## src/rtl/imem_pkg.sv

```systemverilog
// Shared types and constants for the instruction fetch controller.
// Holds the fetch FSM state encoding, the NOP word returned on errored
// fetches, the runtime patch-slot record and the default ROM image.
package imem_pkg;

  typedef enum logic [1:0] {
    IDLE = 2'd0,
    READ = 2'd1,
    HOLD = 2'd2
  } fetch_state_t;

  localparam logic [31:0] NOP = '0;

  // Widest patch value a slot can carry; narrower builds use the low bits.
  localparam int unsigned PATCH_W_MAX = 16;

  typedef struct packed {
    logic                   valid;
    logic [31:0]            addr;
    logic [PATCH_W_MAX-1:0] val;
  } patch_slot_t;

  // Default ROM image: a simple ramp so every word is distinct and easy to
  // recognise (word 3 is 32'h2001_00A5).
  function automatic logic [31:0] rom_default_word(input int unsigned idx);
    return 32'h2001_00A2 + 32'(idx);
  endfunction

endpackage

```

## src/rtl/imem_rom.sv

```systemverilog
// Synchronous single-port instruction ROM with one-cycle read latency.
// Contents come from the package default image; no control logic lives here.
module imem_rom
  import imem_pkg::*;
#(
  parameter int unsigned DATA_W = 32,
  parameter int unsigned DEPTH  = 32,
  parameter int unsigned AW     = $clog2(DEPTH)
) (
  input  logic              clk,
  input  logic              en,
  input  logic [AW-1:0]     addr,
  output logic [DATA_W-1:0] rdata
);

  logic [DATA_W-1:0] image [DEPTH];

  // Constant ROM image, elaborated from the package default function
  always_comb begin
    for (int unsigned i = 0; i < DEPTH; i++) begin
      image[i] = DATA_W'(rom_default_word(i));
    end
  end

  // Registered read port, updated only when a fetch is accepted
  always_ff @(posedge clk) begin
    if (en) begin
      rdata <= image[addr];
    end
  end

endmodule

```

## src/rtl/instr_fetch_ctrl.sv

```systemverilog
// Instruction fetch controller: accepts byte-addressed fetch requests,
// reads the ROM, flags misaligned/out-of-range fetches (returned as NOP)
// and optionally substitutes the low bits of matching fetches from a
// runtime patch table. Define IMEM_PATCH_EN to build the patch table;
// without it the patch_* inputs are ignored.
module instr_fetch_ctrl
  import imem_pkg::*;
#(
  parameter  int unsigned DATA_W      = 32,
  parameter  int unsigned DEPTH       = 32,
  parameter  int unsigned PATCH_SLOTS = 4,
  parameter  int unsigned PATCH_W     = 4,
  localparam int unsigned AW          = $clog2(DEPTH),
  localparam int unsigned IDX_W       = (PATCH_SLOTS > 1) ? $clog2(PATCH_SLOTS) : 1
) (
  input  logic               clk,
  input  logic               rst_n,
  input  logic               fetch_req,
  input  logic [31:0]        fetch_addr,
  output logic               fetch_gnt,
  output logic               instr_valid,
  input  logic               instr_ready,
  output logic [DATA_W-1:0]  instr_data,
  output logic               instr_err,
  input  logic               patch_we,
  input  logic [IDX_W-1:0]   patch_idx,
  input  logic               patch_en,
  input  logic [31:0]        patch_addr,
  input  logic [PATCH_W-1:0] patch_val
);

  fetch_state_t      state;
  fetch_state_t      state_next;
  logic              accept;
  logic [31:0]       addr_q;
  logic [DATA_W-1:0] rom_data;
  logic              addr_err;
  logic              hit;
  logic [PATCH_W-1:0] hit_val;
  logic [DATA_W-1:0] fetch_word;

  // FSM state register
  always_ff @(posedge clk or negedge rst_n) begin
    if (!rst_n) begin
      state <= IDLE;
    end else begin
      state <= state_next;
    end
  end

  // FSM next-state logic
  always_comb begin
    state_next = state;
    case (state)
      IDLE:    if (fetch_req) state_next = READ;
      READ:    state_next = HOLD;
      HOLD:    if (instr_ready) state_next = fetch_req ? READ : IDLE;
      default: state_next = IDLE;
    endcase
  end

  // FSM outputs: grant while idle or while the held word is being consumed
  always_comb begin
    fetch_gnt = (state == IDLE) || ((state == HOLD) && instr_ready);
    accept    = fetch_req && fetch_gnt;
  end

  // Latch the byte address of each accepted fetch
  always_ff @(posedge clk or negedge rst_n) begin
    if (!rst_n) begin
      addr_q <= '0;
    end else if (accept) begin
      addr_q <= fetch_addr;
    end
  end

  imem_rom #(
    .DATA_W (DATA_W),
    .DEPTH  (DEPTH),
    .AW     (AW)
  ) u_rom (
    .clk   (clk),
    .en    (accept),
    .addr  (fetch_addr[AW+1:2]),
    .rdata (rom_data)
  );

  assign addr_err = (addr_q[1:0] != 2'b00) || (addr_q[31:AW+2] != '0);

`ifdef IMEM_PATCH_EN
  patch_slot_t                slots [PATCH_SLOTS];
  logic [PATCH_W_MAX-1:0]     hit_val_full;
  logic                       unused_val_bits;

  // Patch table writes; an index past the last slot matches no slot
  always_ff @(posedge clk or negedge rst_n) begin
    if (!rst_n) begin
      for (int unsigned i = 0; i < PATCH_SLOTS; i++) begin
        slots[i] <= '0;
      end
    end else if (patch_we) begin
      for (int unsigned i = 0; i < PATCH_SLOTS; i++) begin
        if (patch_idx == IDX_W'(i)) begin
          slots[i].valid <= patch_en;
          slots[i].addr  <= patch_addr;
          slots[i].val   <= PATCH_W_MAX'(patch_val);
        end
      end
    end
  end

  // Match the latched address against valid slots; lowest index wins
  always_comb begin
    hit          = 1'b0;
    hit_val_full = '0;
    for (int unsigned i = 0; i < PATCH_SLOTS; i++) begin
      if (!hit && slots[i].valid && (slots[i].addr == addr_q)) begin
        hit          = 1'b1;
        hit_val_full = slots[i].val;
      end
    end
  end

  assign hit_val         = hit_val_full[PATCH_W-1:0];
  assign unused_val_bits = ^hit_val_full;
`else
  logic unused_patch;

  assign unused_patch = ^{patch_we, patch_idx, patch_en, patch_addr, patch_val};
  assign hit          = 1'b0;
  assign hit_val      = '0;
`endif

  // Word presented to the consumer: ROM data, optional patch, NOP on error
  always_comb begin
    fetch_word = rom_data;
    if (hit) begin
      fetch_word[PATCH_W-1:0] = hit_val;
    end
    if (addr_err) begin
      fetch_word = DATA_W'(NOP);
    end
  end

  // Output registers: load in READ, hold in HOLD until consumed
  always_ff @(posedge clk or negedge rst_n) begin
    if (!rst_n) begin
      instr_valid <= 1'b0;
      instr_data  <= '0;
      instr_err   <= 1'b0;
    end else begin
      case (state)
        READ: begin
          instr_valid <= 1'b1;
          instr_data  <= fetch_word;
          instr_err   <= addr_err;
        end
        HOLD: begin
          if (instr_ready) begin
            instr_valid <= 1'b0;
          end
        end
        default: begin
        end
      endcase
    end
  end

endmodule

```

## config.mk

```make
export PLATFORM = asap7
export DESIGN_NAME = instr_fetch_ctrl
export DESIGN_NICKNAME = d
export VERILOG_FILES = /design/src/rtl/imem_pkg.sv /design/src/rtl/imem_rom.sv /design/src/rtl/instr_fetch_ctrl.sv
export SDC_FILE = /design/constraint.sdc
export NUM_CORES = 1
export LEC_CHECK = 0
export ABC_AREA = 1
export BUFFER_PORTS_ARGS = -buffer_cell BUFx2_ASAP7_75t_R
export CAP_MARGIN = 0
export CORE_ASPECT_RATIO = 2
export CORE_MARGIN = 1
export CORE_UTILIZATION = 40
export CORNER = WC
export DETAILED_ROUTE_END_ITERATION = 12
export HOLD_SLACK_MARGIN = 10.0
export PLACE_DENSITY = 0.69
export SYNTH_ARGS = -nofsm -noshare
export SYNTH_HDL_FRONTEND = slang
export SYNTH_SLANG_ARGS = --single-unit
```

## constraint.sdc

```tcl
# times in ps, capacitances in fF
create_clock -name clk -period 940 [get_ports clk]
set_input_delay 141 -clock clk [delete_from_list [all_inputs] [get_ports clk]]
set_output_delay 141 -clock clk [all_outputs]
set_load 10 [all_outputs]
```

Word-level counts from Yosys, hierarchy flattened
Memories as Yosys holds them, arrays and structs flattened. A register that Yosys moved wholly into a read port is not among the register bits.
Index checks and enable logic that the tools add are counted.
{"block": "totals", "input_bits": 76, "wordCells": 28, "out_inout_bits": 35, "regBits": 68, "rom_bits": 1024, "n_memories": 1}
{"block": "op_classes", "mux": 7, "n_eq_ne": 4, "n_bitwise": 1, "n_reduce_logical": 10}
{"name": "(name not given)", "words": 32, "width": 32, "read_ports": 1, "rd_clocked_by_memory_dff": 1, "write_ports": 0, "line": "imem_rom.sv:28", "source": "rdata <= image[addr];"}
{"operator": "32-bit 2-to-1 mux", "n": 1}
{"operator": "25-bit nonzero test", "n": 1}
{"operator": "5-bit inverter with 6-bit output", "n": 1}
{"operator": "2-bit one-hot mux with 3 select lines", "n": 1}
{"operator": "2-bit 2-to-1 mux", "n": 2}
{"operator": "2-bit inequality test (second input constant)", "n": 2}
{"operator": "2-bit AND reduction", "n": 2}
{"operator": "2-bit nonzero test", "n": 2}
{"operator": "2-bit by 1-bit equality test with 1-bit output (second input constant)", "n": 1}
{"operator": "2-bit equality test (second input constant)", "n": 1}
{"operator": "1-bit logical AND", "n": 2}
{"operator": "2-bit logical NOT", "n": 1}
{"operator": "1-bit logical OR", "n": 2}
{"operator": "1-bit 2-to-1 mux", "n": 2}
{"operator": "1-bit one-hot mux with 2 select lines", "n": 1}

Longest topological paths before layout
Gate-level depths: netlist (run 1).
{"block": "logic_depth", "ltp_word": 4, "ltp_mapped": 6, "mapped_depth_nobuf": 6}

Hierarchy
Synthesis (run 1) repeated with hierarchy kept, for this count alone.
{"block": "hier_totals", "cells_unflattened": 375, "area_unflattened_um2": 53.042}
{"module": "instr_fetch_ctrl", "instances": 1, "area_each_um2": 46.131, "cells_per_inst": 309}
{"module": "imem_rom", "instances": 1, "area_each_um2": 6.911, "cells_per_inst": 66}

Worst setup path before layout (run 1)
No wires, ideal clock.
{"block": "synth_path", "path_kind": "register -> output", "start": "register instr_data[16]", "end": "output port instr_data[16]", "path_stages_with_launch": 3, "path_slack_ps": 537.9, "arrival_time_ps": 261.1, "path_cell_list": "DFFASRHQNx1 INVx1 BUFx2"}
{"item": "from (decl)", "line": "instr_fetch_ctrl.sv:23", "source": "output logic [DATA_W-1:0] instr_data,"}
{"item": "from (signal assigned)", "line": "instr_fetch_ctrl.sv:155", "source": "instr_data <= fetch_word;"}
No word-level cell between the ends.

Worst setup path in the final report (run 1)
{"block": "layout_path", "start": "register state[1]", "end": "register addr_q[14]"}
{"block": "layout_between", "elab_chain_len": 4, "word_cells_on_any_way": 5, "classes_between": "eq/ne: 1; reduce/logical: 4"}
{"item": "from (decl)", "line": "instr_fetch_ctrl.sv:32", "source": "fetch_state_t state;"}
{"item": "from (signal assigned)", "line": "instr_fetch_ctrl.sv:47", "source": "state <= state_next;"}
{"item": "2-bit equality test", "line": "instr_fetch_ctrl.sv:64", "source": "fetch_gnt = (state == IDLE) || ((state == HOLD) && instr_ready);"}
{"item": "1-bit logical AND", "line": "instr_fetch_ctrl.sv:64"}
{"item": "1-bit logical OR *", "line": "instr_fetch_ctrl.sv:64"}
{"item": "1-bit logical AND *", "line": "instr_fetch_ctrl.sv:65", "source": "accept = fetch_req && fetch_gnt;"}
{"item": "to (signal assigned)", "line": "instr_fetch_ctrl.sv:73", "source": "addr_q <= fetch_addr;"}
{"item": "to (decl)", "line": "instr_fetch_ctrl.sv:35", "source": "logic [31:0] addr_q;"}
Every way passes the cells marked *; elsewhere a longest branch is shown, timed or not.
A chain may end at the register's enable or synchronous reset.

==> flow_metrics.env, run 1 <==
export IMPL_status="completed"
export IMPL_floorplan_die_height_microns=15.1
export IMPL_finalHoldViolations=0
export IMPL_vias_per_cell=4.96
export IMPL_worstPathRequired_ps=1016
export IMPL_floorplan_die_width_microns=8.56
export IMPL_dr_first_iter_drc_count=27
export IMPL_track_usage_pct=5.60
export IMPL_ys_types=25
export IMPL_rrSetupSlack_ps=449
export IMPL_crit_chain="NOR2x2 -> NOR2x2 -> BUFx3 -> NOR2x1 -> AO21x2"
export IMPL_syn_std_cell_area_sq_um=34.4
export IMPL_postCtsResizedCells=0
export IMPL_yosys_warnings=1
export IMPL_postRouteWirelength_microns=553
export IMPL_postRouteAntennaNets=0
export IMPL_critical_path_most_common_cell="NOR2x2_ASAP7_75t_R"
export IMPL_final_period_minus_worst_setup_slack_ps=491
export IMPL_final_cell_mix="50 x BUFx2_ASAP7_75t_R, 45 x NOR2x1_ASAP7_75t_R, 39 x DFFASRHQNx1_ASAP7_75t_R, 39 x TIEHIx1_ASAP7_75t_R, 32 x NAND2x1_ASAP7_75t_R"
export IMPL_timing_rr_end="addr_q[14]$_DFFE_PN0P_"
export IMPL_num_io_pins=111
export IMPL_grt_overflow_total=0
export IMPL_largest_net_degree_at_the_start_of_global_routing=44
export IMPL_areal_power_density_over_the_cells_mw_per_mm2=3830
export IMPL_maxSlewViolCount=0
export IMPL_num_antenna_cells=0
export IMPL_cp_start_kind="flop"
export IMPL_drt_pass1_iter_count=2
export IMPL_floorplan_rows=48
export IMPL_vdd_ir_drop_worst_v=0.00101
export IMPL_finalClockSkew_ps=4.85
export IMPL_fmax_ghz=2.04
export IMPL_grt_first_pass_wirelength_microns=941
export IMPL_root_buffer_master="BUFx4_ASAP7_75t_R"
export IMPL_worst_skew_pair_late_latency_ps=82
export IMPL_power_leakage_nw=333
export IMPL_cts_tree="done"
export IMPL_layout_commonest_cell="BUFx2_ASAP7_75t_R"
export IMPL_grt_setup_unrepaired="no"
export IMPL_endpoint_kind="flop"
export IMPL_hpwl_microns=435
export IMPL_sum_of_negative_setup_slack_ps=0
export IMPL_dieArea_sq_um=129
export IMPL_worst_setup_hold_path_clk_slew_ps=37
export IMPL_crit_arrival_ps=567
export IMPL_worst_slew_pin_tran_ps=205
export IMPL_io_buffer_count=48
export IMPL_number_of_global_route_vias_before_repair=2168
export IMPL_timing_critical_path_fanout_max=43
export IMPL_cts_path_max_buffers=2
export IMPL_cts_made_buffers=5
export IMPL_post_cts_repair_setup_buffers=0
export IMPL_cpMaxStageDelayCell="BUFx3_ASAP7_75t_R"
export IMPL_ff2ff_path_depth=5
export IMPL_category_of_the_critical_setup_timing_path="reg2reg"
export IMPL_max_stage_delay_ps=129
export IMPL_nNetsFinal=400
export IMPL_vias=2090
export IMPL_initial_utilization_pct=41.0
export IMPL_routed_wire_length_per_instance_microns=1.31
export IMPL_min_period_over_period_pct=52.2
export IMPL_layout_cell_share_with_drive_strength_beyond_1_pct=25.8
export IMPL_synth_seq_cells=46
export IMPL_clkSinkCount=46
export IMPL_area_growth_synth_to_final_pct=20.3
export IMPL_timing_final_ws_setup_ps=449
export IMPL_synth_yosys_seq_area_share_pct=48.9
export IMPL_worst_r2r_startpoint="state[1]$_DFFE_PN0P_"
export IMPL_hold_path_class="in2async"
export IMPL_design_core_area_sq_um=84.0
export IMPL_setup_viol=0
export IMPL_post_syn_area_per_cell_sq_um=0.143
export IMPL_relSlewSlack_pct=35.9
export IMPL_pre_cts_ws_ps=414
export IMPL_cts_hold_buffers_added=0
export IMPL_syn_inst=241
export IMPL_drt_drc_violations_left=0
export IMPL_gp_congestion=0.504
export IMPL_clock_tree_htree_level_count=2
export IMPL_max_cap_viol_count=0
worst max path at each step:
stage          slack, ps  cells past startpoint                       start                     end
5_1_grt              424                      5        state[1]$_DFFE_PN0P_  addr_q[14]$_DFFE_PN0P_
6_report             449                      5        state[1]$_DFFE_PN0P_  addr_q[14]$_DFFE_PN0P_
3_3_place_gp         419                      5                 instr_ready  addr_q[13]$_DFFE_PN0P_
2_1_floorplan        538                      2  instr_data[16]$_DFFE_PN0P_          instr_data[16]
4_1_cts              451                      5        state[1]$_DFFE_PN0P_  addr_q[14]$_DFFE_PN0P_
3_5_place_dp         414                      5                 instr_ready  addr_q[14]$_DFFE_PN0P_
layout make-up:
type,count,area (sq um)
Tie cell,61,2.67
Fill cell,506,42.6
Inverter,14,0.627
Sequential cell,46,16.8
Multi-Input combinational cell,146,13.9
Tap cell,96,2.80
Clock buffer,8,0.904
Timing Repair Buffer,50,3.66
kinds of logic (layout without fill, tap and decap cells):
logic type,Yosys count,count (layout),synth area share (%)
other,2,61,0.254
AO/OA/AOI/OAI,52,52,15.0
XOR/XNOR,2,2,0.932
flip-flops,46,46,48.9
buffers and inverters,47,72,10.4
AND/OR/NAND/NOR,92,92,24.5
synthesized netlist by cell type (all sizes together):
master | count | area (sq um)
DFFASRHQN | 39 | 14.8
AOI21 | 8 | 0.933
DFFHQN | 7 | 2.04
AO21 | 31 | 2.81
OAI21 | 4 | 0.467
OR3 | 3 | 0.262
AND2 | 4 | 0.350
OAI22 | 1 | 0.146
BUF | 33 | 2.95
TIEHI | 1 | 0.0437
AND3 | 2 | 0.175
XOR2 | 2 | 0.321
TIELO | 1 | 0.0437
NAND2 | 34 | 3.09
INV | 14 | 0.627
NOR2 | 47 | 4.23
OA21 | 8 | 0.816
NAND3 | 2 | 0.321
report_power, final:
part	internal (mW)	total [mW]	leakage, nW	switching, mW
combinational	0.0233	0.0664	208	0.0429
clock	0.0133	0.0269	15.3	0.0136
sequential	0.0559	0.0651	110	0.00907
sequential cells by signal, summed over array words and instances, names as in the netlist:
| register | cells |
|---|---|
| instr_err | 1 |
| instr_valid | 1 |
| u_rom.rdata | 7 |
| instr_data | 8 |
| state | 2 |
| addr_q | 27 |
metrics by stage:
stage               instance area [sq um]  total power [mW]  hold WS, ps  util [%]  instances
floorplan                            37.0             0.126         73.6         -        300
global placement                     40.5             0.132         76.4      48.2        413
detailed placement                   40.5             0.133         77.4      48.2        413
CTS                                  41.4             0.160         51.5      49.3        421
global route                         41.4             0.165         48.1      49.3        421
finish                               41.4             0.158         53.8      49.3        421
worst max-delay path, delay by kind of cell (launching register included):
kind	cells	cell delay, ps
AO/OA/AOI/OAI	1	45
buffers and inverters	1	129
flip-flops	1	119
AND/OR/NAND/NOR	3	176
metal layers:
metal / GRT usage [%] / wire (microns)
M2: 11.1 / 198
M7: 0 / 0
M5: 3.79 / 54
M6: 0 / 0
M4: 2.24 / 43
M3: 10.6 / 257
(Power assumes the default switching activity.)
==> inputs of run 2 (changes only) <==
--- a/config.mk
+++ b/config.mk
@@ -5,7 +5,7 @@
 export SDC_FILE = /design/constraint.sdc
 export NUM_CORES = 1
 export LEC_CHECK = 0
-export ABC_AREA = 1
+export ABC_AREA = 0
 export BUFFER_PORTS_ARGS = -buffer_cell BUFx2_ASAP7_75t_R
 export CAP_MARGIN = 0
 export CORE_ASPECT_RATIO = 2
@@ -14,7 +14,7 @@
 export CORNER = WC
 export DETAILED_ROUTE_END_ITERATION = 12
 export HOLD_SLACK_MARGIN = 10.0
-export PLACE_DENSITY = 0.69
+export PLACE_DENSITY = 0.7
 export SYNTH_ARGS = -nofsm -noshare
 export SYNTH_HDL_FRONTEND = slang
 export SYNTH_SLANG_ARGS = --single-unit
==> constraint.sdc (replaced) <==
# times in ps, capacitances in fF
create_clock -name clk -period 470 [get_ports clk]
set_input_delay 70.5 -clock clk [delete_from_list [all_inputs] [get_ports clk]]
set_output_delay 70.5 -clock clk [all_outputs]
set_load 10 [all_outputs]
==> run 2 against run 1 <==
Against the previous run: die area is 9.6% lower; utilization rose by 2.7 points; routed wire length down 12%; clock power rose by 100%; first-iteration DRC count increased to 2.5 times the previous value; sequential power grew 75%; worst hold slack worse by 39 ps; clock skew is 1.0 ps higher; critical endpoint is now addr_q[10]$_DFFE_PN0P_; largest cell class unchanged.
==> flow_metrics.env, run 2 <==
export IMPL_floorplan_die_height_microns=14.3
export IMPL_gp_congestion=0.497
export IMPL_clock_tree_htree_level_count=2
export IMPL_category_of_the_critical_setup_timing_path="reg2reg"
export IMPL_areal_power_density_over_the_cells_mw_per_mm2=6210
export IMPL_m4_usage_pct=2.72
export IMPL_power_leakage_nw=339
export IMPL_hold_path_class="in2reg"
export IMPL_num_antenna_cells=0
export IMPL_dominantRegCellSynth="DFFASRHQNx1_ASAP7_75t_R"
export IMPL_cts_path_max_buffers=2
export IMPL_power_combinational_fraction_pct=30.0
export IMPL_crit_arrival_ps=455
export IMPL_syn_std_cell_area_sq_um=30.4
export IMPL_dieArea_sq_um=117
export IMPL_largestRegisters="addr_q: 27 flops, instr_data: 8 flops, u_rom.rdata: 7 flops"
export IMPL_vias_per_cell=4.94
export IMPL_largest_register_ffs=27
export IMPL_postRouteAntennaNets=0
export IMPL_p_sw_share_pct=34.0
export IMPL_total_switching_power_mw=0.0815
export IMPL_grt_setup_unrepaired="no"
export IMPL_timing_critical_path_fanout_max=26
export IMPL_nNetsFinal=370
export IMPL_largest_net_degree_at_the_start_of_global_routing=40
export IMPL_grt_first_pass_wirelength_microns=815
export IMPL_worst_skew_pair_late_latency_ps=82
export IMPL_yosys_warnings=1
export IMPL_worst_setup_hold_path_clk_slew_ps=38
export IMPL_status="completed"
export IMPL_min_period_over_period_pct=85.0
export IMPL_syn_inst=194
export IMPL_drt_drc_violations_left=0
export IMPL_synth_top_cell_by_area="DFFASRHQNx1_ASAP7_75t_R"
export IMPL_routed_wire_length_per_instance_microns=1.27
export IMPL_floorplan_die_width_microns=8.16
export IMPL_hold_worst_slack_ps=14.8
export IMPL_design_core_area_sq_um=74.1
export IMPL_gr_usage_m2_pct=9.92
export IMPL_setup_viol=0
export IMPL_finalClockSkew_ps=5.88
export IMPL_layout_commonest_cell="BUFx2_ASAP7_75t_R"
export IMPL_final_cells=385
export IMPL_post_cts_repair_setup_buffers=0
export IMPL_io_buffer_count=48
export IMPL_timing_final_ws_setup_ps=70.7
export IMPL_worstPathRequired_ps=525
export IMPL_num_io_pins=111
export IMPL_post_syn_area_per_cell_sq_um=0.157
export IMPL_relSlewSlack_pct=22.0
export IMPL_grt_overflow_total=0
export IMPL_sum_of_negative_setup_slack_ps=0
export IMPL_dr_first_iter_drc_count=68
export IMPL_layout_cell_share_with_drive_strength_beyond_1_pct=32.5
export IMPL_top_cells_by_instance_count_after_synthesis="39 x DFFASRHQNx1_ASAP7_75t_R, 29 x NOR2x1_ASAP7_75t_R, 28 x BUFx2_ASAP7_75t_R, 21 x AO21x1_ASAP7_75t_R, 13 x INVx1_ASAP7_75t_R"
export IMPL_synth_seq_cells=46
export IMPL_maxSlewViolCount=0
export IMPL_fmax_ghz=2.50
export IMPL_ys_types=27
export IMPL_asyncSetResetFlopFracSynth_pct=84.8
export IMPL_number_of_global_route_vias_before_repair=1872
export IMPL_cp_start_kind="flop"
export IMPL_top_area_cell_type_share_of_the_netlist_area_pct=48.6
export IMPL_initial_utilization_pct=41.0
export IMPL_postRouteWirelength_microns=488
export IMPL_cts_tree="done"
export IMPL_yosysMostFrequentCell="DFFASRHQNx1_ASAP7_75t_R"
export IMPL_clockPowerShare_pct=22.4
export IMPL_cell_internal_pwr_mw=0.158
export IMPL_worst_slew_pin_tran_ps=249
export IMPL_synth_yosys_seq_area_share_pct=55.3
export IMPL_busiest_layer="M3"
export IMPL_max_cap_viol_count=0
export IMPL_clkSinkCount=46
export IMPL_endpoint_kind="flop"
export IMPL_vdd_ir_drop_worst_v=0.00154
export IMPL_pre_cts_ws_ps=72.0
export IMPL_power_share_sequential_pct=47.6
export IMPL_area_growth_synth_to_final_pct=27.0
export IMPL_final_cell_mix="66 x BUFx2_ASAP7_75t_R, 39 x DFFASRHQNx1_ASAP7_75t_R, 39 x TIEHIx1_ASAP7_75t_R"
export IMPL_finalHoldViolations=0
export IMPL_top_register="addr_q"
export IMPL_cts_made_buffers=5
export IMPL_drt_pass1_iter_count=2
export IMPL_hpwl_microns=380
export IMPL_netlist_top_cells_area="DFFASRHQNx1_ASAP7_75t_R 49%, NOR2x1_ASAP7_75t_R 8.3%, BUFx2_ASAP7_75t_R 6.7%"
export IMPL_floorplan_rows=45
export IMPL_root_buffer_master="BUFx4_ASAP7_75t_R"
export IMPL_final_period_minus_worst_setup_slack_ps=399
export IMPL_track_usage_pct=5.51
export IMPL_placed_cells=361
export IMPL_grt_m3_usage_pct=10.6
export IMPL_total_power_mw=0.240
export IMPL_vias=1902
[run 2: cell types whose count changed in the layout (fill, tap and decap cells not counted), sizes merged, moves of 4 or more]
cell   delta
BUF      +17
AOI21     -4
NAND2    -28
NOR2     -18
OAI22     +6
AND4      +6
[run 2: through the flow]
stage / util [%] / instance area [sq um]
floorplan: - / 33.0
global placement: 49.3 / 36.5
detailed placement: 49.3 / 36.5
CTS: 50.5 / 37.4
global route: 52.1 / 38.6
finish: 52.1 / 38.6
[run 2: area by class of cell]
| type | count | area (sq um) |
|---|---|---|
| Multi-Input combinational cell | 99 | 9.89 |
| Sequential cell | 46 | 16.8 |
| Tap cell | 90 | 2.62 |
| Fill cell | 413 | 35.5 |
| Clock buffer | 8 | 0.904 |
| Tie cell | 61 | 2.67 |
| Inverter | 14 | 0.656 |
| Timing Repair Buffer | 67 | 5.03 |
[run 2: worst max-delay path, stage by stage (launching register included)]
cell and delay (ps):
DFFASRHQNx1_ASAP7_75t_R 116, OA21x2_ASAP7_75t_R 49, NAND2x2_ASAP7_75t_R 46, INVx4_ASAP7_75t_R 48, BUFx6f_ASAP7_75t_R 56, NOR2x1_ASAP7_75t_R 22
AO21x1_ASAP7_75t_R 27
[run 2: what timing repair did]
action	4_1_cts	5_1_grt
gates resized for setup	0	0
hold buffers	0	16
hold endpoints to repair	0	16
endpoints found under the setup margin	0	0
[run 2: cells by family (layout without fill, tap and decap cells)]
kind of cell | count (synthesis) | after routing | synth area share [%]
AOI/OAI and AO/OA | 49 | 49 | 16.8
xor gates and xnor gates | 2 | 2 | 1.06
buffers and inverters | 47 | 89 | 11.8
DFF | 46 | 46 | 55.3
other | 2 | 61 | 0.288
and+or+nand+nor | 48 | 48 | 14.6
[run 2: final timing paths]
| check | cells after the start | slack [ps] | to | start |
|---|---|---|---|---|
| max in group asynchronous | 1 | 384 | addr_q[28]$_DFFE_PN0P_ | rst_n |
| min reg2reg | 1 | 76 | instr_data[1]$_DFFE_PN0P_ | u_rom.rdata[1]$_DFFE_PP_ |
| max reg2reg | 6 | 71 | addr_q[10]$_DFFE_PN0P_ | state[0]$_DFFE_PN0P_ |
| min in group asynchronous | 1 | 31 | addr_q[17]$_DFFE_PN0P_ | rst_n |
| min | 2 | 15 | addr_q[25]$_DFFE_PN0P_ | fetch_addr[25] |
| max | 6 | 71 | addr_q[10]$_DFFE_PN0P_ | state[0]$_DFFE_PN0P_ |
[run 2: power by group through the flow]
stage               Combinational, mW  Sequential [mW]  Clock [mW]
CTS                            0.0706            0.114      0.0550
detailed placement             0.0704            0.116           0
global route                   0.0759            0.115      0.0578
global placement               0.0699            0.116           0
finish                         0.0720            0.114      0.0537
floorplan                      0.0656            0.115           0
[run 2: per-layer routing]
metal | vias up | routed length [microns] | part of all wire [%]
M2 | 1003 | 161 | 33
M1 | 747 | - | -
M7 | - | 0 | 0
M5 | 2 | 45 | 9.2
M4 | 37 | 50 | 10
M6 | 0 | 0 | 0
M3 | 113 | 231 | 47
